### src/rtl/l2_mem_arbiter.sv
// l2_mem_arbiter
// Arbitrates one physical memory port between L2 line fills and
// eviction write buffer (EWB) drains. A five-state FSM sequences each
// transaction. Every output comes from a register or is decoded from
// the state register, so no input reaches an output combinationally.
//
// Parameters:
//   WIDTH      - cacheline width in bits
//   STARVE_MAX - consecutive read grants allowed while the EWB holds
//                entries (only meaningful with EWB_STARVE_GUARD_EN)
//
// Ports:
//   clk, rst                 - clock, synchronous active-high reset
//   l2_read_i / l2_addr_i    - L2 fill request and line address
//   l2_rdata_o / l2_resp_o   - fill data and one-cycle completion pulse
//   ewb_empty_i, ewb_full_i  - EWB occupancy status
//   ewb_data_i, ewb_addr_i   - EWB head entry
//   ewb_yumi_o               - one-cycle dequeue strobe to the EWB
//   pmem_read_o/pmem_write_o - memory strobes, held until pmem_resp_i
//   pmem_addr_o/pmem_wdata_o - latched transaction address and data
//   pmem_rdata_i/pmem_resp_i - memory read data and completion
//
// Configuration macro:
//   EWB_STARVE_GUARD_EN - when defined, a saturating counter forces an
//                         EWB drain after STARVE_MAX reads granted while
//                         the EWB is non-empty. Undefined: reads always
//                         win unless the EWB is full.

module l2_mem_arbiter #(
    parameter int WIDTH      = 256,
    parameter int STARVE_MAX = 4
) (
    input  logic             clk,
    input  logic             rst,
    input  logic             l2_read_i,
    input  logic [31:0]      l2_addr_i,
    output logic [WIDTH-1:0] l2_rdata_o,
    output logic             l2_resp_o,
    input  logic             ewb_empty_i,
    input  logic             ewb_full_i,
    input  logic [WIDTH-1:0] ewb_data_i,
    input  logic [31:0]      ewb_addr_i,
    output logic             ewb_yumi_o,
    output logic             pmem_read_o,
    output logic             pmem_write_o,
    output logic [31:0]      pmem_addr_o,
    output logic [WIDTH-1:0] pmem_wdata_o,
    input  logic [WIDTH-1:0] pmem_rdata_i,
    input  logic             pmem_resp_i
);

    typedef enum logic [2:0] {
        IDLE,
        READ,
        RESP,
        WRITE,
        WACK
    } state_e;

    state_e            state_q, state_d;
    logic [31:0]       addr_q, addr_d;
    logic [WIDTH-1:0]  wdata_q, wdata_d;
    logic [WIDTH-1:0]  rdata_q, rdata_d;
    logic              starved;

`ifdef EWB_STARVE_GUARD_EN
    localparam int CNT_W = $clog2(STARVE_MAX + 1);

    logic [CNT_W-1:0]  starve_cnt_q, starve_cnt_d;
    logic              grant_read;
    logic              grant_write;

    assign starved     = (starve_cnt_q == CNT_W'(STARVE_MAX));
    assign grant_read  = (state_q == IDLE) && (state_d == READ);
    assign grant_write = (state_q == IDLE) && (state_d == WRITE);

    // Empty EWB or a drain resets the count; saturate at STARVE_MAX.
    always_comb begin
        starve_cnt_d = starve_cnt_q;
        if (ewb_empty_i || grant_write) begin
            starve_cnt_d = '0;
        end else if (grant_read && !starved) begin
            starve_cnt_d = starve_cnt_q + CNT_W'(1);
        end
    end

    always_ff @(posedge clk) begin
        if (rst) begin
            starve_cnt_q <= '0;
        end else begin
            starve_cnt_q <= starve_cnt_d;
        end
    end
`else
    // Guard disabled: parameter retained so both builds share one interface.
    localparam int starve_max_unused = STARVE_MAX;

    assign starved = 1'b0;
`endif

    // Next-state logic; address/data latch on entry to READ/WRITE and
    // fill data is captured on the memory response.
    always_comb begin
        state_d = state_q;
        addr_d  = addr_q;
        wdata_d = wdata_q;
        rdata_d = rdata_q;
        case (state_q)
            IDLE: begin
                if (ewb_full_i || (starved && !ewb_empty_i)) begin
                    state_d = WRITE;
                    addr_d  = ewb_addr_i;
                    wdata_d = ewb_data_i;
                end else if (l2_read_i) begin
                    state_d = READ;
                    addr_d  = l2_addr_i;
                end else if (!ewb_empty_i) begin
                    state_d = WRITE;
                    addr_d  = ewb_addr_i;
                    wdata_d = ewb_data_i;
                end
            end
            READ: begin
                if (pmem_resp_i) begin
                    state_d = RESP;
                    rdata_d = pmem_rdata_i;
                end
            end
            RESP:    state_d = IDLE;
            WRITE: begin
                if (pmem_resp_i) begin
                    state_d = WACK;
                end
            end
            WACK:    state_d = IDLE;
            default: state_d = IDLE;
        endcase
    end

    always_ff @(posedge clk) begin
        if (rst) begin
            state_q <= IDLE;
            addr_q  <= '0;
            wdata_q <= '0;
            rdata_q <= '0;
        end else begin
            state_q <= state_d;
            addr_q  <= addr_d;
            wdata_q <= wdata_d;
            rdata_q <= rdata_d;
        end
    end

    // Strobes are pure state decodes, so read/write can never overlap.
    assign pmem_read_o  = (state_q == READ);
    assign pmem_write_o = (state_q == WRITE);
    assign l2_resp_o    = (state_q == RESP);
    assign ewb_yumi_o   = (state_q == WACK);
    assign pmem_addr_o  = addr_q;
    assign pmem_wdata_o = wdata_q;
    assign l2_rdata_o   = rdata_q;

endmodule

### config.mk
export PLATFORM = ihp-sg13g2
export DESIGN_NAME = l2_mem_arbiter
export DESIGN_NICKNAME = d
export VERILOG_FILES = /design/src/rtl/l2_mem_arbiter.sv
export SDC_FILE = /design/constraint.sdc
export NUM_CORES = 1
export LEC_CHECK = 0
export ABC_AREA = 1
export BUFFER_PORTS_ARGS = -buffer_cell sg13g2_buf_2
export CORE_AREA = 18 18 371 374
export DETAILED_ROUTE_END_ITERATION = 16
export DIE_AREA = 0 0 389 392
export PLACE_DENSITY_LB_ADDON = 0.12
export SYNTH_ARGS = -nofsm -noshare
export SYNTH_HDL_FRONTEND = slang
export SYNTH_SLANG_ARGS = --single-unit
export TNS_END_PERCENT = 10
### constraint.sdc
create_clock -name clk -period 1.4 [get_ports clk]
set_input_delay 0.14 -clock clk [delete_from_list [all_inputs] [get_ports clk]]
set_output_delay 0.14 -clock clk [all_outputs]
set_load 0.05 [all_outputs]
==> run metrics <==
maximum clock insertion buffer count 3; Clock Latency Late Sink 340 ps; commonest non-fill, non-tap cell in the layout buf_2; Die X 389 um; element type at the critical path end register; post-route design area roughly 70000 um2; Rel. slew slack 91.4%; RSZ-0062 raised after global routing yes; CP required 1610 ps; Syn Inst Count between 3000 and 4000; WP data arrival approximately 1500 ps; TritonCTS clock tree done; largest cells by area after synthesis dfrbpq_1 54%, nor2_1 8.3%, inv_1 5.7%, nand4_1 5.6%, buf_16 5.2%; GRT Overall Usage 12.9%; tap cells 0; Post-Syn Area per Cell between 15 and 20 um2; Worst Setup SP state_q[2]; worst path cell trace inv_2, nand2_2, nor2_2, nand2_2, buf_8, buf_4, buf_1, buf_1, o21ai_1, a21oi_2; Final Wtd Congestion ~0.65; Max Cap Violations 0; r2r setup slk around 110 ps; Tmin final 1290 ps; Setup TNS Final 0 ps; commonest cells after routing, fill and taps aside 1225 x buf_2, 568 x nor2_1, 547 x tiehi; top-area cell type share of the netlist area 54.0%; antenna viol nets, final 0; wirelength, routed 157000 um; Remaining DRCs 0; Synth area leader dfrbpq_1; nets@finish 5872; pin count of the biggest net entering global routing 17; CTS HTree Levels 4; Post-CTS Setup Bufs 0; outcome finished with violations; Place WS -55.5 ps; share of cells above drive strength 1 27.9%; CP max stage cell dfrbpq_2; reg2reg end l2_rdata_o[185]; slew at the pin with the worst max-slew slack 216 ps; Pleak 3740 nW; Critical Path Max Stage Delay around 190 ps; WHS Path Cells 3; Initial Util 40.1%; YS warnings 1; core area ~120000 um2; Port Buffers 1129; Final Setup Violations 0; Peak VDD IR 18300 uV; worst reg-to-reg path cell count 10; worst setup margin 105 ps; Fin Clk Skew between 8 and 9 ps; Seq cells post-synth 547; first-pass GRT wire length 220000 um; hold path start pmem_rdata_i[81]; simple-gate share of the synthesized area 19.7%; Detail Placement HPWL 131000 um; mux share of post-synthesis cell area 0%; failing checks max-fanout violations; Hold Crit Class in -> reg; Overflow after GRT 0; via count 27000; Pre-antenna DRT Iters 5; Ant. Diodes 0; PD cells 725 nW/um2; fill cell count 6867; synthesized cell area 49600 um2; CP Class reg -> reg; max frequency roughly 770 MHz; pins over their slew limit 0; Hold Path Sink l2_rdata_o[81]; Core Rows just over 90; vias in the first global route roughly 27000; Worst-path clk slew 20 ps; Fin. Hold Viols 0; CTS sink count 547; critical path fanouts, max 7; sequential area share after synthesis 54.0%; clock root buffer buf_16; synthesis-to-layout area growth 44.6%; initial antenna violation count 0; crit share post-route ~92%; post-synthesis cell type count 22; Starting DRT DRC Count 1788; compound-gate portion of the synthesized area between 10% and 20%; max-fanout violation count 1; die area 152000 um2; vias per inst 5.09; largest family of logic cells by synthesized area simple AND/OR/NAND/NOR gates; Reg-to-Reg Start state_q[2]; # IOs ~1100; WL/cell 29.7 um; Die H 392 um; crit start category register; cts bufs inserted 86; Post-DP Area approximately 63000 um2; XOR/XNOR Fraction of Synth Area 0%
[worst max-delay path by stage]
stage,cells past startpoint,to
6_report,10,l2_rdata_o[185]
5_1_grt,10,l2_rdata_o[185]
4_1_cts,11,l2_rdata_o[124]
3_5_place_dp,10,l2_rdata_o[100]
3_3_place_gp,8,pmem_wdata_o[40]
2_1_floorplan,9,l2_rdata_o[175]
[sequential cells by signal, indices dropped and copies added (netlist names)]
name and flops:
pmem_wdata_o 256, l2_rdata_o 256, pmem_addr_o 32, state_q 3
[logic make-up after synthesis]
logic type      count (synthesis)
buf+inv                       770
compound gates                548
simple gates                 1203
flops                         547
other cells                     1
[per-stage QoR]
step | total power [mW] | util [%] | hold WS (ps) | std cells
2_1_floorplan | 33.2 | - | 193 | 3615
3_3_place_gp | 36.4 | 51.0 | 273 | 4946
3_5_place_dp | 36.5 | 51.0 | 279 | 4952
4_1_cts | 52.2 | 57.9 | 0.915 | 5300
5_1_grt | 53.8 | 58.0 | 8.60 | 5300
6_report | 52.1 | 58.0 | 55.7 | 5300
[cell type report]
cell class                 count  area (um2)  share of cell area, %
timing repair buffer        1838       18500                   25.8
sequential                   547       26800                   37.3
clock buffer                  98        4450                   6.19
multi-input combinational   1751       15200                   21.2
tie                          547        3970                   5.53
inverter                     519        2830                   3.94
[synthesized netlist by cell type]
master and count:
nor2_1 568, nor3_2 1, nor3_1 3, nand2_1 327
inv_2 3, nor2_2 11, buf_8 28, o21ai_1 257
buf_16 57, nor4_1 1, nand4_1 256, buf_1 55
nor2b_1 33, a21oi_2 80, tiehi 1, a21oi_1 211
dfrbpq_1 547, nand2_2 2, buf_4 28, and3_1 1
inv_1 516, buf_2 83
[critical path, delay by kind of cell (launching register included)]
family / cells / cell delay, ps
AO/OA/AOI/OAI: 2 / 240
AND/OR/NAND/NOR: 3 / 240
flip-flops: 1 / 190
buffers and inverters: 5 / 500
[where the power goes]
group          switching, mW  internal (mW)
combinational           8.10           3.83
sequential             0.795           24.2
clock                   5.04           10.2
[repair_timing]
| action | CTS | global route |
|---|---|---|
| hold buffers | 250 | 0 |
| gates resized for setup | 2 | 22 |
| setup endpoints to repair | 37 | 89 |
| hold endpoints to repair | 251 | 0 |
[metal layers]
metal	up-vias	wire, um	GRT usage, %
Metal5	-	19	0
Metal2	12300	80300	31.0
Metal4	4	5800	0.580
Metal3	690	71100	21.2
Metal1	14000	-	-
(Power assumes the default switching activity.)
